===== config.mk =====
export PLATFORM = ihp-sg13g2
export DESIGN_NAME = sar_sequencer
export DESIGN_NICKNAME = d
export VERILOG_FILES = /design/src/rtl/sar_sequencer.sv
export SDC_FILE = /design/constraint.sdc
export NUM_CORES = 1
export LEC_CHECK = 0
export CAP_MARGIN = 20
export CORE_UTILIZATION = 30
export CTS_CLUSTER_SIZE = 6
export DETAILED_ROUTE_END_ITERATION = 6
export DONT_BUFFER_PORTS = 1
export PLACE_DENSITY_LB_ADDON = 0.3
export SLEW_MARGIN = 10
export SYNTH_ARGS = -nofsm -noshare
export SYNTH_HDL_FRONTEND = slang
export SYNTH_SLANG_ARGS = --single-unit

===== constraint.sdc =====
create_clock -name CLK -period 2.55 [get_ports CLK]
set_clock_uncertainty 0.2 [all_clocks]
set_input_delay 0.51 -clock CLK [delete_from_list [all_inputs] [get_ports CLK]]
set_output_delay 0.51 -clock CLK [all_outputs]
set_load 0.02 [all_outputs]

===== src/rtl/sar_sequencer.sv =====
// ---------------------------------------------------------------------------
// sar_sequencer
// Control sequencer for a successive-approximation ADC. A conversion samples
// the input for SAMPLE_CYCLES clocks, then resolves one bit per clock from the
// MSB down, using the comparator decision for each trial bit. The finished
// code is published on RESULT with a one-cycle VALID pulse. In continuous mode
// a new sample phase starts straight after each result.
//
// Parameters
//   NBITS          conversion resolution in bits (2..16)
//   SAMPLE_CYCLES  sample phase length in clocks (1..15)
//
// Ports
//   CLK       in   clock, rising-edge active
//   RST_N     in   asynchronous active-low reset
//   START     in   conversion request, only looked at while idle
//   CONT_EN   in   continuous mode, looked at in the DONE cycle
//   ABORT     in   synchronous abort back to idle, highest priority
//   COMP      in   comparator decision for the current trial bit
//   SAMPLE    out  high during the sample phase (S/H switch)
//   BUSY      out  high whenever the sequencer is not idle
//   DAC_CODE  out  trial code for the capacitive DAC
//   FLAGS     out  thermometer progress flags, filling from the MSB
//   RESULT    out  last completed conversion code
//   VALID     out  one-cycle pulse marking a new RESULT
// ---------------------------------------------------------------------------
`timescale 1ns/1ps

module sar_sequencer #(
  parameter int NBITS         = 12,
  parameter int SAMPLE_CYCLES = 2
) (
  input  logic             CLK,
  input  logic             RST_N,
  input  logic             START,
  input  logic             CONT_EN,
  input  logic             ABORT,
  input  logic             COMP,
  output logic             SAMPLE,
  output logic             BUSY,
  output logic [NBITS-1:0] DAC_CODE,
  output logic [NBITS-1:0] FLAGS,
  output logic [NBITS-1:0] RESULT,
  output logic             VALID
);

  // Bit index only ever counts from NBITS-1 down to 0.
  localparam int IW = (NBITS > 1) ? $clog2(NBITS) : 1;

  localparam logic [3:0]       SAMP_LOAD = 4'(SAMPLE_CYCLES - 1);
  localparam logic [IW-1:0]    IDX_TOP   = IW'(NBITS - 1);
  localparam logic [NBITS-1:0] MSB_CODE  = {1'b1, {(NBITS-1){1'b0}}};

  typedef enum logic [1:0] {
    IDLE = 2'd0,
    SAMP = 2'd1,
    CONV = 2'd2,
    DONE = 2'd3
  } state_t;

  state_t           state;
  state_t           state_next;
  logic [3:0]       samp_cnt;
  logic [IW-1:0]    bit_idx;
  logic [NBITS-1:0] trial_code;

  // Next-state decode. ABORT overrides every other transition.
  always_comb begin
    state_next = state;
    case (state)
      IDLE:    if (START) state_next = SAMP;
      SAMP:    if (samp_cnt == 4'd0) state_next = CONV;
      CONV:    if (bit_idx == '0) state_next = DONE;
      DONE:    state_next = CONT_EN ? SAMP : IDLE;
      default: state_next = IDLE;
    endcase
    if (ABORT) state_next = IDLE;
  end

  // DAC code after applying this cycle's comparator decision: the current
  // trial bit takes COMP and the next lower bit becomes the new trial bit.
  // At bit 0 this is the fully resolved conversion code.
  always_comb begin
    trial_code          = DAC_CODE;
    trial_code[bit_idx] = COMP;
    if (bit_idx != '0) trial_code[bit_idx - 1'b1] = 1'b1;
  end

  // State register, registered status decodes and the SAR datapath.
  // SAMPLE/BUSY/VALID are decoded from the next state and registered so they
  // switch cleanly together with the state register.
  always_ff @(posedge CLK or negedge RST_N) begin
    if (!RST_N) begin
      state    <= IDLE;
      SAMPLE   <= 1'b0;
      BUSY     <= 1'b0;
      VALID    <= 1'b0;
      DAC_CODE <= '0;
      FLAGS    <= '0;
      RESULT   <= '0;
      samp_cnt <= 4'd0;
      bit_idx  <= '0;
    end else begin
      state  <= state_next;
      SAMPLE <= (state_next == SAMP);
      BUSY   <= (state_next != IDLE);
      VALID  <= (state_next == DONE);

      if (ABORT) begin
        DAC_CODE <= '0;
        FLAGS    <= '0;
        samp_cnt <= 4'd0;
        bit_idx  <= '0;
      end else begin
        case (state)
          IDLE: begin
            if (START) begin
              DAC_CODE <= '0;
              FLAGS    <= '0;
              samp_cnt <= SAMP_LOAD;
            end
          end
          SAMP: begin
            if (samp_cnt == 4'd0) begin
              DAC_CODE <= MSB_CODE;
              bit_idx  <= IDX_TOP;
            end else begin
              samp_cnt <= samp_cnt - 4'd1;
            end
          end
          CONV: begin
            DAC_CODE       <= trial_code;
            FLAGS[bit_idx] <= 1'b1;
            if (bit_idx == '0) RESULT  <= trial_code;
            else               bit_idx <= bit_idx - 1'b1;
          end
          DONE: begin
            if (CONT_EN) begin
              DAC_CODE <= '0;
              FLAGS    <= '0;
              samp_cnt <= SAMP_LOAD;
            end
          end
          default: ;
        endcase
      end
    end
  end

endmodule


== Word level (Yosys, flattened, before mapping) ==
Index checks and enable logic that the tools add are counted.

* Register bits: 49
* Input port bits: 6
* Output and inout bits: 39
* Word-level logic and storage cells: 71

* Add/sub/neg operators: 2
* $lt $le $gt $ge: 4
* Equality and inequality tests: 10
* Muxes and demuxes: 28
* Bitwise logic cells: 3
* Reduce and logical (&&, ||, !) cells: 15

{| class="wikitable"
|+ Operators by type and width
! kind !! count
|-
| $mux 12 || 6
|-
| $pmux 12 s4 || 1
|-
| $pmux 12 s3 || 1
|-
| $mux 4 || 7
|-
| $or 12x12->12 || 2
|-
| $ne 3x3->1 const B || 5
|-
| $bwmux 12 || 1
|-
| $pmux 4 s3 || 1
|-
| $reduce_and 3->1 || 4
|-
| $reduce_bool 4->1 || 3
|-
| $lt 4x5->1 const B || 2
|-
| $demux 1 s4 || 2
|-
| $ge 4x1->1 const B || 2
|-
| $logic_not 4->1 || 2
|-
| $mux 2 || 4
|-
| $pmux 2 s4 || 1
|-
| $pmux 4 s2 || 1
|-
| $sub 4x1->4 const B || 2
|-
| $eq 2x2->1 const B || 3
|-
| $eq 2x1->1 const B || 2
|-
| $reduce_and 4->1 || 1
|-
| $mux 1 || 3
|-
| $reduce_bool 3->1 || 1
|-
| $logic_and 1x1->1 || 2
|-
| other kinds (3) || 3
|}

== Logic depth before layout (Yosys ltp) ==
Gate-level depths: netlist (run 1).

* Word-level depth: 9
* Gate-level depth with buffers: 7
* Mapped depth without buffers: 4

== Worst setup path before layout (run 1) ==
Ideal clock, no wire load.

* Kind: input -> register
* Start: input port ABORT
* End: register DAC_CODE[10]
* Library setup time: 0.128 ns
* Arrival time: 1.127 ns
* Required time: 2.222 ns
* Setup slack: 1.094 ns
* Cell stages on the path: 6
* Path buffers: 2
* Cell sequence: buf_2 > or4_1 > o21ai_1 > buf_2 > a221oi_1 > o21ai_1

* Word-level cells in the longest chain between the ends: 2
* Elaborated cells on any way between the ends: 5
* Classes of those cells: eq/ne (3); mux (1); reduce/logical (1)

{| class="wikitable"
|+ Ends and longest elaborated chain
! item !! line !! RTL
|-
| from (decl) || 37 || <nowiki>input logic ABORT,</nowiki>
|-
| $ne 3x3->1 (no line) || -- ||
|-
| $reduce_and 3->1 (no line) || -- ||
|-
| to (signal assigned) || 132 || <nowiki>DAC_CODE <= trial_code;</nowiki>
|-
| to (decl) || 41 || <nowiki>output logic [NBITS-1:0] DAC_CODE,</nowiki>
|}

Parallel ways exist; a longest one is shown, timed or not.
A chain may end at the register's enable or synchronous reset.

== Final worst setup path (run 1) ==
* Start: register state[0]
* End: register FLAGS[3]

* Word-level cells in the longest chain between the ends: 3
* Elaborated cells on any way between the ends: 9
* Classes of those cells: eq/ne (4); mux (2); reduce/logical (3)

{| class="wikitable"
|+ Ends and longest elaborated chain
! item !! line !! RTL
|-
| from (decl) || 61 || <nowiki>state_t state;</nowiki>
|-
| from (signal assigned) || 104 || <nowiki>state <= state_next;</nowiki>
|-
| $eq 2x2->1 / $logic_not 2->1 (equally long branches) || 115 || <nowiki>case (state)</nowiki>
|-
| $ne 3x3->1 (no line) (tied with other cells) || -- ||
|-
| $reduce_and 3->1 (no line) / $mux 12 (equally long branches) || -- ||
|-
| to (signal assigned) || 111 || <nowiki>FLAGS <= '0;</nowiki>
|-
| to (signal assigned) || 119 || <nowiki>FLAGS <= '0;</nowiki>
|-
| to (signal, indexed assignment) || 133 || <nowiki>FLAGS[bit_idx] <= 1'b1;</nowiki>
|-
| to (decl) || 42 || <nowiki>output logic [NBITS-1:0] FLAGS,</nowiki>
|}

Parallel ways exist; a longest one is shown, timed or not.

==> results of run 1 <==
worst max-delay path: stages, from the launching register on:
cell      delay, ns
dfrbpq_1       0.22
buf_1          0.15
nand2b_1       0.11
a22oi_1        0.26
a21o_1         0.23
buf_1          0.15
buf_1          0.14
a21oi_1        0.05
logic make-up after synthesis:
group	count (synthesis)	share of synthesized area, %
flip-flops	49	51.1
AO/OA/AOI/OAI	93	19.7
buffers and inverters	51	7.65
multiplexers	12	4.64
AND/OR/NAND/NOR	89	16.9
registers in the layout, indices dropped and copies added, names as in the netlist, 2 cells and up:
register / flops
DAC_CODE: 12
FLAGS: 12
RESULT: 12
bit_idx: 4
samp_cnt: 4
state: 2
cell usage after synthesis, types with 5 or more instances:
| cell type | n |
|---|---|
| dfrbpq_1 | 49 |
| nand2b_1 | 10 |
| buf_1 | 7 |
| nand2_1 | 24 |
| buf_2 | 8 |
| nor2b_1 | 6 |
| mux2_1 | 12 |
| nor3_1 | 6 |
| nor2_1 | 17 |
| a21o_1 | 5 |
| o21ai_1 | 49 |
| a21oi_1 | 25 |
| a221oi_1 | 10 |
| or2_1 | 6 |
| inv_1 | 30 |
how the worst min path moves through the flow:
stage	depth (start not counted)	end	from	slack (ns)
final	2	samp_cnt[3]	samp_cnt[3]	0.12
after detailed placement	2	samp_cnt[3]	samp_cnt[3]	0.10
after global routing	1	state[1]	ABORT	0.10
after floorplan	2	samp_cnt[3]	samp_cnt[3]	0.08
after global placement	2	samp_cnt[3]	samp_cnt[3]	0.1
after CTS	2	samp_cnt[3]	samp_cnt[3]	0.12
area by class of cell:
class / instances / share of cell area [%]
timing repair buffer: 14 / 2.12
sequential: 49 / 50.2
clock buffer: 9 / 2.73
inverter: 32 / 3.72
multi-input combinational: 194 / 40.5
clock inverter: 7 / 0.796
stage by stage:
step	total power [W]	worst slack (ns)	cells	util (%)	hold slack (ns)
2_1_floorplan	0.00136	1.09	294	-	0.0801
3_3_place_gp	0.00140	0.898	289	30.6	0.0994
3_5_place_dp	0.00140	0.832	289	30.6	0.101
4_1_cts	0.00171	0.933	305	31.7	0.115
5_1_grt	0.00177	0.773	305	31.7	0.101
6_report	0.00170	0.914	305	31.7	0.115
metal layers:
metal / wire, µm / vias up / GRT usage, %
Metal4: 104 / 2 / 0
Metal2: 4370 / 949 / 10.8
Metal3: 4570 / 23 / 8.91
Metal1: - / 1061 / -
Metal5: 9 / - / 0
power by group:
group / internal, W / switching, W
Sequential: 0.00112 / 0.0000623
Clock: 0.000138 / 0.000173
Combinational: 0.0000798 / 0.000125
==> results.py, run 1 <==
metrics = {
    "finish": {
        "fin_area_um2": 4780,
        "drive_above_1_share_pct": 4.92,
        "multiInputGateArea_um2": 1940,
        "fillers": 1004,
        "syn_to_final_growth_pct": 1.89,
        "antennaDiodeCount": 0,
        "most-common-layout-cells": "dfrbpq_1 (49), o21ai_1 (49), inv_1 (37)",
        "final_nets": 306,
        "regArea_um2": 2400,
    },
    "routing": {
        "wl_um": 9050,
        "avgRoutedWirePerCell_um": 29.7,
        "drt_drc_violations_left": 0,
        "drt_pass1_iterations": 4,
        "first_iter_violations": 144,
        "vias_per_cell": 6.67,
        "vias": 2035,
        "ant_nets": 0,
    },
    "logic_synthesis": {
        "yosysTopAreaCell": "dfrbpq_1",
        "ys_top_cells_by_area": "dfrbpq_1 (51%), o21ai_1 (9.5%), a21oi_1 (4.8%)",
        "synth_top_area_share_pct": 51.1,
        "ys_warn_count": 1,
        "syn_area_per_cell_um2": 16.0,
        "seq_area_frac_synth_pct": 51.1,
        "ys.flop_type": "dfrbpq_1",
        "synth_cell_types": 28,
        "ys_ff_latch": 49,
        "synth_fp_nets": 300,
        "syn_inst": 294,
        "syn_area_um2": 4700,
    },
    "critical_path": {
        "r2r_cells": 7,
        "crit_end": "FLAGS[3]",
        "crit_fanout": 8,
        "startpoint_type": "register",
        "r2r-end": "FLAGS[3]",
        "required_ns": 2.46,
        "cp-startpoint": "state[0]",
        "cp-end-kind": "register",
        "r2r_start": "state[0]",
        "crit_arrival_ns": 1.55,
        "critical_path_class": "reg2reg",
        "r2r_setup_slack_ns": 0.91,
    },
    "clock_tree": {
        "cts_root_buffer": "buf_4",
        "clock_sinks": 49,
        "clk_latency_ns": 0.24,
        "postCtsSetupBuffers": 0,
        "post_cts_resized": 0,
        "htreeDepth": 3,
        "hold_buffers": 0,
        "numCtsBuffers": 9,
        "cts_tree": "built",
        "clockBufferDepth": 2,
        "clkTransAtPathRegs_ns": 0.05,
    },
    "place": {
        "io_buffer_count": 0,
        "globalplace.congestion": 0.484,
        "hpwl_um": 6600,
        "postPlaceCellArea_um2": 4620,
    },
    "grt": {
        "grtUsageTotal_pct": 4.88,
        "grt_pass1_wl_um": 14100,
        "grt_max_degree": 50,
        "antenna_found_initial": 0,
        "grt_pass1_vias": 2142,
        "gr-total-overflow": 0,
    },
    "run_status": {
        "status": "completed",
    },
    "pwr": {
        "p_leak_nw": 657,
        "ir_drop_mv": 5.34,
        "p_per_area_nw_per_um2": 356,
    },
    "floorplan": {
        "num_io_pins": 45,
        "die_area_um2": 25600,
        "start_util_pct": 31.1,
        "taps": 0,
        "die_x_um": 160,
        "die_h_um": 160,
        "rows": 32,
        "coreArea_um2": 15100,
    },
    "sta": {
        "relSlewSlack_pct": 87.5,
        "clock.fmax_ghz": 0.611,
        "tightest_slew_ns": 0.315,
        "finalSetupViolations": 0,
        "tns_ns": 0,
        "min_period_ns": 1.64,
        "finalMaxSlewViolations": 0,
        "hold_viol_final": 0,
        "min_period_over_period_pct": 64.1,
        "drv_fanout": 0,
        "rsz0062_at_grt": "false",
    },
    "worst_hold_path": {
        "hold_path.class": "reg2reg",
    },
    "job": {
        "drv_cap": 0,
    },
}
Power figures use the tool's default switching activity.
==> inputs of run 2 (changes only) <==
--- a/config.mk
+++ b/config.mk
@@ -5,6 +5,7 @@
 export SDC_FILE = /design/constraint.sdc
 export NUM_CORES = 1
 export LEC_CHECK = 0
+export ABC_AREA = 1
 export CAP_MARGIN = 20
 export CORE_UTILIZATION = 30
 export CTS_CLUSTER_SIZE = 6
==> constraint.sdc (replaced) <==
create_clock -name CLK -period 1.63 [get_ports CLK]
set_clock_uncertainty 0.2 [all_clocks]
set_input_delay 0.326 -clock CLK [delete_from_list [all_inputs] [get_ports CLK]]
set_output_delay 0.326 -clock CLK [all_outputs]
set_load 0.02 [all_outputs]
==> run 2 against run 1 <==
Effect of this change:
- the flow now finishes with violations (max-fanout violations)
- utilization is 1.6 points higher
- die area decreased by 5.2%
- clock-buffer cell count unchanged
- highest routed layer is now Metal4
- critical endpoint is now DAC_CODE[5]
- critical path depth increased by 2
- sequential share of layout area increased by 0.93 points
- flip-flop and latch count unchanged
- largest cell class unchanged
==> results.py, run 2 <==
metrics = {
    "finish": {
        "largestRegisters": "DAC_CODE: 12 flops, FLAGS: 12 flops, RESULT: 12 flops",
        "fillers": 939,
        "final_nets": 326,
        "drive_above_1_share_pct": 6.46,
        "final_common_cell": "nand2_1",
        "antennaDiodeCount": 0,
        "most-common-layout-cells": "nand2_1 (88), dfrbpq_1 (49), inv_1 (43)",
        "syn_to_final_growth_pct": 7.07,
    },
    "critical_path": {
        "critical_path_class": "reg2reg",
        "cp-end-kind": "register",
        "crit_fanout": 8,
        "slowest_stage": "dfrbpq_1",
        "crit_chain": "inv_1, nor2_1, nand2_1, inv_1, nand2_1, nand2_2, buf_1, nand2_1, nand2_1",
        "startpoint_type": "register",
        "crit_arrival_ns": 1.37,
        "required_ns": 1.55,
        "max_stage_delay_ns": 0.23,
        "crit_top_cell": "nand2_1",
    },
    "floorplan": {
        "coreArea_um2": 14100,
        "die_h_um": 156,
        "rows": 31,
        "die_area_um2": 24300,
        "start_util_pct": 31.1,
        "die_x_um": 156,
        "num_io_pins": 45,
        "taps": 0,
    },
    "routing": {
        "first_iter_violations": 71,
        "drt_pass1_iterations": 2,
        "wl_um": 8820,
        "ant_nets": 0,
        "avgRoutedWirePerCell_um": 27.1,
        "drt_drc_violations_left": 0,
        "vias_per_cell": 5.91,
        "vias": 1922,
    },
    "sta": {
        "drv_fanout": 2,
        "min_period_ns": 1.45,
        "finalSetupViolations": 0,
        "tightest_slew_ns": 0.698,
        "clock.fmax_ghz": 0.690,
        "tns_ns": 0,
        "hold_viol_final": 0,
        "min_period_over_period_pct": 88.9,
        "finalMaxSlewViolations": 0,
        "rsz0062_at_grt": "false",
        "relSlewSlack_pct": 72.2,
    },
    "logic_synthesis": {
        "yosysTopAreaCell": "dfrbpq_1",
        "ys_ff_latch": 49,
        "ys_warn_count": 1,
        "yosys.cell_count.top_type": "nand2_1",
        "seq_area_frac_synth_pct": 54.7,
        "syn_area_per_cell_um2": 14.8,
        "ys_top_cells_by_area": "dfrbpq_1 (55%), nand2_1 (15%), o21ai_1 (6.4%)",
        "syn_area_um2": 4390,
        "synth_cell_types": 25,
        "synth_top_area_share_pct": 54.7,
        "ys.flop_type": "dfrbpq_1",
        "synthTopCellsByCount": "nand2_1 (89), dfrbpq_1 (49), inv_1 (36)",
        "syn_inst": 296,
        "synth_fp_nets": 302,
    },
    "place": {
        "globalplace.congestion": 0.479,
        "io_buffer_count": 0,
        "hpwl_um": 6430,
    },
    "pwr": {
        "p_per_area_nw_per_um2": 727,
        "p_leak_nw": 600,
        "ir_drop_mv": 10.5,
        "finalPower_w": 0.00341,
    },
    "clock_tree": {
        "clkTransAtPathRegs_ns": 0.05,
        "cts_tree": "built",
        "htreeDepth": 3,
        "clockBufferDepth": 2,
        "cts_root_buffer": "buf_4",
        "clock_sinks": 49,
        "postCtsSetupBuffers": 0,
        "clk_latency_ns": 0.24,
        "numCtsBuffers": 9,
    },
    "grt": {
        "grtUsageTotal_pct": 5.07,
        "grt_use_metal4_pct": 0.132,
        "grt_pass1_wl_um": 13400,
        "use_metal2_pct": 11.1,
        "grt_max_degree": 39,
        "antenna_found_initial": 0,
        "gr-total-overflow": 0,
        "grt_pass1_vias": 2040,
        "grt_busiest_layer": "Metal2",
        "metal3_usage_pct": 9.27,
    },
    "job": {
        "drv_cap": 0,
    },
    "run_status": {
        "status": "complete, but fails checks",
        "violations": "max-fanout violations",
    },
    "worst_hold_path": {
        "hold_path.class": "in2reg",
    },
}
-- run 2: cell types whose count changed in the layout (fill, tap and decap cells not counted), sizes merged, moves of 10 or more --
cell	before	now
a21oi	25	14
a221oi	10	0
mux2	12	2
nand2	24	90
nand3	4	23
o21ai	49	31
-- run 2: stage by stage --
stage / util, % / worst slack (ns) / hold WS (ns) / instances / instance area [µm²]
6_report: 33.3 / 0.180 / 0.0332 / 325 / 4700
5_1_grt: 33.3 / 0.0514 / 0.00948 / 325 / 4700
4_1_cts: 32.9 / 0.113 / 0.00548 / 322 / 4640
3_5_place_dp: 31.5 / 0.133 / 0.0982 / 304 / 4440
3_3_place_gp: 31.5 / 0.194 / 0.0941 / 304 / 4440
2_1_floorplan: - / 0.359 / 0.0771 / 296 / 4390
-- run 2: power by group --
group	switching [W]	internal, W	total, W
clock	0.000272	0.000216	0.000489
sequential	0.000254	0.00200	0.00225
combinational	0.000451	0.000220	0.000672
total	0.000977	0.00244	0.00341
-- run 2: repair_timing --
item,in CTS,in global routing
hold buffers,2,3
endpoints found under the hold margin,7,25
endpoints found under the setup margin,0,4
gates resized for setup,0,1
-- run 2: path summary, 6_finish.rpt --
| check | startpoint | to | slack [ns] | cells past startpoint |
|---|---|---|---|---|
| setup / recovery | state[0] | DAC_CODE[5] | 0.18 | 9 |
| hold / removal | ABORT | samp_cnt[0] | 0.03 | 3 |
| setup reg to reg | state[0] | DAC_CODE[5] | 0.18 | 9 |
| hold reg to reg | samp_cnt[2] | samp_cnt[2] | 0.11 | 2 |
| max in group asynchronous | RST_N | DAC_CODE[11] | 0.20 | 1 |
| min in group asynchronous | RST_N | DAC_CODE[8] | 0.52 | 1 |
-- run 2: cell families after synthesis --
kind of cell / Yosys count / synth area share [%]
simple gates: 150 / 27.0
compound gates: 50 / 11.0
flops: 49 / 54.7
buf+inv: 44 / 6.12
mux: 2 / 0.827
xor+xnor: 1 / 0.331
-- run 2: worst max-delay path, delay by kind of cell, from the launching register on --
kind | cells | cell delay, ns
buffers and inverters | 3 | 0.29
flip-flops | 1 | 0.23
AND/OR/NAND/NOR | 6 | 0.62
-- run 2: layout make-up --
| type | instances | area [µm²] | area share (%) |
|---|---|---|---|
| inverters | 39 | 221 | 4.71 |
| clock buffers | 9 | 131 | 2.78 |
| clock inverters | 7 | 38.1 | 0.811 |
| multi-input cells | 203 | 1720 | 36.7 |
| repair buffers | 18 | 185 | 3.94 |
| flip-flops and latches | 49 | 2400 | 51.1 |
-- run 2: metal layers --
metal	part of all wire, %	routed length, µm
Metal2	49	4340
Metal5	0	0
Metal3	50	4400
Metal4	0.83	73
==> inputs of run 3 (changes only) <==
--- a/config.mk
+++ b/config.mk
@@ -7,8 +7,8 @@
 export LEC_CHECK = 0
 export ABC_AREA = 1
 export CAP_MARGIN = 20
-export CORE_UTILIZATION = 30
-export CTS_CLUSTER_SIZE = 6
+export CORE_UTILIZATION = 45
+export CTS_CLUSTER_SIZE = 7
 export DETAILED_ROUTE_END_ITERATION = 6
 export DONT_BUFFER_PORTS = 1
 export PLACE_DENSITY_LB_ADDON = 0.3
==> run 3 against run 2 <==
Effect of this change:
- the flow finishes with violations (negative hold slack)
- non-clock buffer count fell by 5
- total power fell by 0.94%
- sequential share of layout area rose by 0.80 points
- critical path type unchanged
- largest cell class unchanged
- largest power group unchanged
==> results.py, run 3 (synthesized netlist as in run 2, its figures left out) <==
metrics = {
    "clock_tree": {
        "numCtsBuffers": 9,
        "htreeDepth": 3,
        "clockBufferDepth": 2,
        "cts_root_buffer": "buf_4",
        "cts_tree": "built",
        "postCtsSetupBuffers": 0,
        "clock_sinks": 49,
        "clk_latency_ns": 0.24,
        "clkTransAtPathRegs_ns": 0.05,
    },
    "critical_path": {
        "startpoint_type": "register",
        "crit_buf_inv": 3,
        "critical_path_class": "reg2reg",
        "crit_top_cell": "nand2_1",
        "crit_fanout": 8,
        "slowest_stage": "dfrbpq_1",
        "required_ns": 1.53,
        "crit_arrival_ns": 1.34,
        "cp_top_family": "simple AND/OR/NAND/NOR gates",
        "crit_chain": "inv_1, nor2_1, nand2_1, inv_1, nand2_1, nand2_1, buf_2, nand2_1, o21ai_1",
        "max_stage_delay_ns": 0.23,
        "cp-end-kind": "register",
    },
    "pwr": {
        "p_leak_nw": 308,
        "ir_drop_mv": 5.30,
        "p_per_area_nw_per_um2": 731,
    },
    "routing": {
        "vias_per_cell": 6.12,
        "vias": 1957,
        "drt_drc_violations_left": 0,
        "wl_um": 7960,
        "first_iter_violations": 115,
        "drt_pass1_iterations": 4,
        "avgRoutedWirePerCell_um": 24.9,
        "ant_nets": 0,
    },
    "floorplan": {
        "die_h_um": 134,
        "num_io_pins": 45,
        "die_area_um2": 17900,
        "coreArea_um2": 9300,
        "start_util_pct": 47.2,
        "taps": 0,
        "die_x_um": 134,
        "rows": 25,
    },
    "finish": {
        "final_common_cell": "nand2_1",
        "multiInputGateArea_um2": 1720,
        "largestRegisters": "DAC_CODE: 12 flops, FLAGS: 12 flops, RESULT: 12 flops",
        "final_nets": 321,
        "fillers": 550,
        "regArea_um2": 2400,
        "most-common-layout-cells": "nand2_1 (89), dfrbpq_1 (49), inv_1 (43)",
        "syn_to_final_growth_pct": 5.42,
        "antennaDiodeCount": 0,
        "drive_above_1_share_pct": 6.88,
    },
    "sta": {
        "drv_fanout": 0,
        "clock.fmax_ghz": 0.697,
        "rsz0062_at_grt": "false",
        "worst_slack_ns": 0.194,
        "min_period_ns": 1.44,
        "tightest_slew_ns": 0.217,
        "hold_viol_final": 9,
        "hold_slack_ns": -0.00615,
        "tns_ns": 0,
        "relSlewSlack_pct": 91.3,
        "min_period_over_period_pct": 88.1,
        "finalMaxSlewViolations": 0,
        "finalSetupViolations": 0,
    },
    "place": {
        "place_ws_ns": 0.145,
        "hpwl_um": 5940,
        "globalplace.congestion": 0.477,
        "io_buffer_count": 0,
    },
    "grt": {
        "antenna_found_initial": 0,
        "grt_max_degree": 50,
        "gr-total-overflow": 0,
        "grt_pass1_vias": 2000,
        "grtUsageTotal_pct": 6.49,
        "grt_pass1_wl_um": 12900,
    },
    "run_status": {
        "status": "complete, but fails checks",
        "violations": "negative hold slack",
    },
    "job": {
        "drv_cap": 0,
    },
    "worst_hold_path": {
        "hold_path.class": "in2async",
    },
}
-- run 3: cell count changes in the layout (fill, tap and decap cells not counted), sizes merged --
| cell | delta |
|---|---|
| buf | -1 |
| dlygate4sd3 | -4 |
-- run 3: repair_timing --
action	in CTS	in global routing
hold buffers	0	1
endpoints found under the setup margin	0	5
resized for setup	0	1
endpoints found under the hold margin	0	7
-- run 3: per-layer routing --
| metal | GRT usage [%] | vias to the layer above | wire length, µm |
|---|---|---|---|
| Metal5 | 0 | - | 0 |
| Metal4 | 0 | 0 | 155 |
| Metal3 | 10.7 | 22 | 3730 |
| Metal2 | 15.8 | 902 | 4070 |
| Metal1 | - | 1033 | - |
-- run 3: path summary, 6_finish.rpt --
| check | start | end | slack, ns | cells after the start |
|---|---|---|---|---|
| worst max-delay path | state[0] | DAC_CODE[3] | 0.19 | 9 |
| worst min-delay path | RST_N | bit_idx[2] | -0.006 | 0 |
| worst max register to register | state[0] | DAC_CODE[3] | 0.19 | 9 |
| worst min register to register | samp_cnt[2] | samp_cnt[2] | 0.12 | 2 |
| max in group asynchronous | RST_N | samp_cnt[1] | 0.67 | 1 |
| min in group CLK | ABORT | bit_idx[0] | 0.02 | 3 |
-- run 3: power by group --
| part | internal (W) | total [W] | switching, W |
|---|---|---|---|
| Clock | 0.000216 | 0.000483 | 0.000267 |
| Combinational | 0.000213 | 0.000632 | 0.000419 |
| Sequential | 0.00200 | 0.00227 | 0.000266 |
| Total | 0.00243 | 0.00338 | 0.000952 |
-- run 3: area by class of cell --
| class | count | area share (%) |
|---|---|---|
| Sequential cell | 49 | 51.9 |
| Multi-Input combinational cell | 203 | 37.2 |
| Inverter | 39 | 4.79 |
| Clock buffer | 9 | 2.82 |
| Timing Repair Buffer | 13 | 2.51 |
| Clock inverter | 7 | 0.824 |
-- run 3: through the flow --
step                instances  cell area (µm²)  power, W  utilization [%]
finish                    320             4620   0.00338             49.7
global route              320             4620   0.00358             49.7
CTS                       319             4610   0.00341             49.5
detailed placement        303             4440   0.00293             47.7
global placement          303             4440   0.00292             47.7
floorplan                 296             4390   0.00272                -
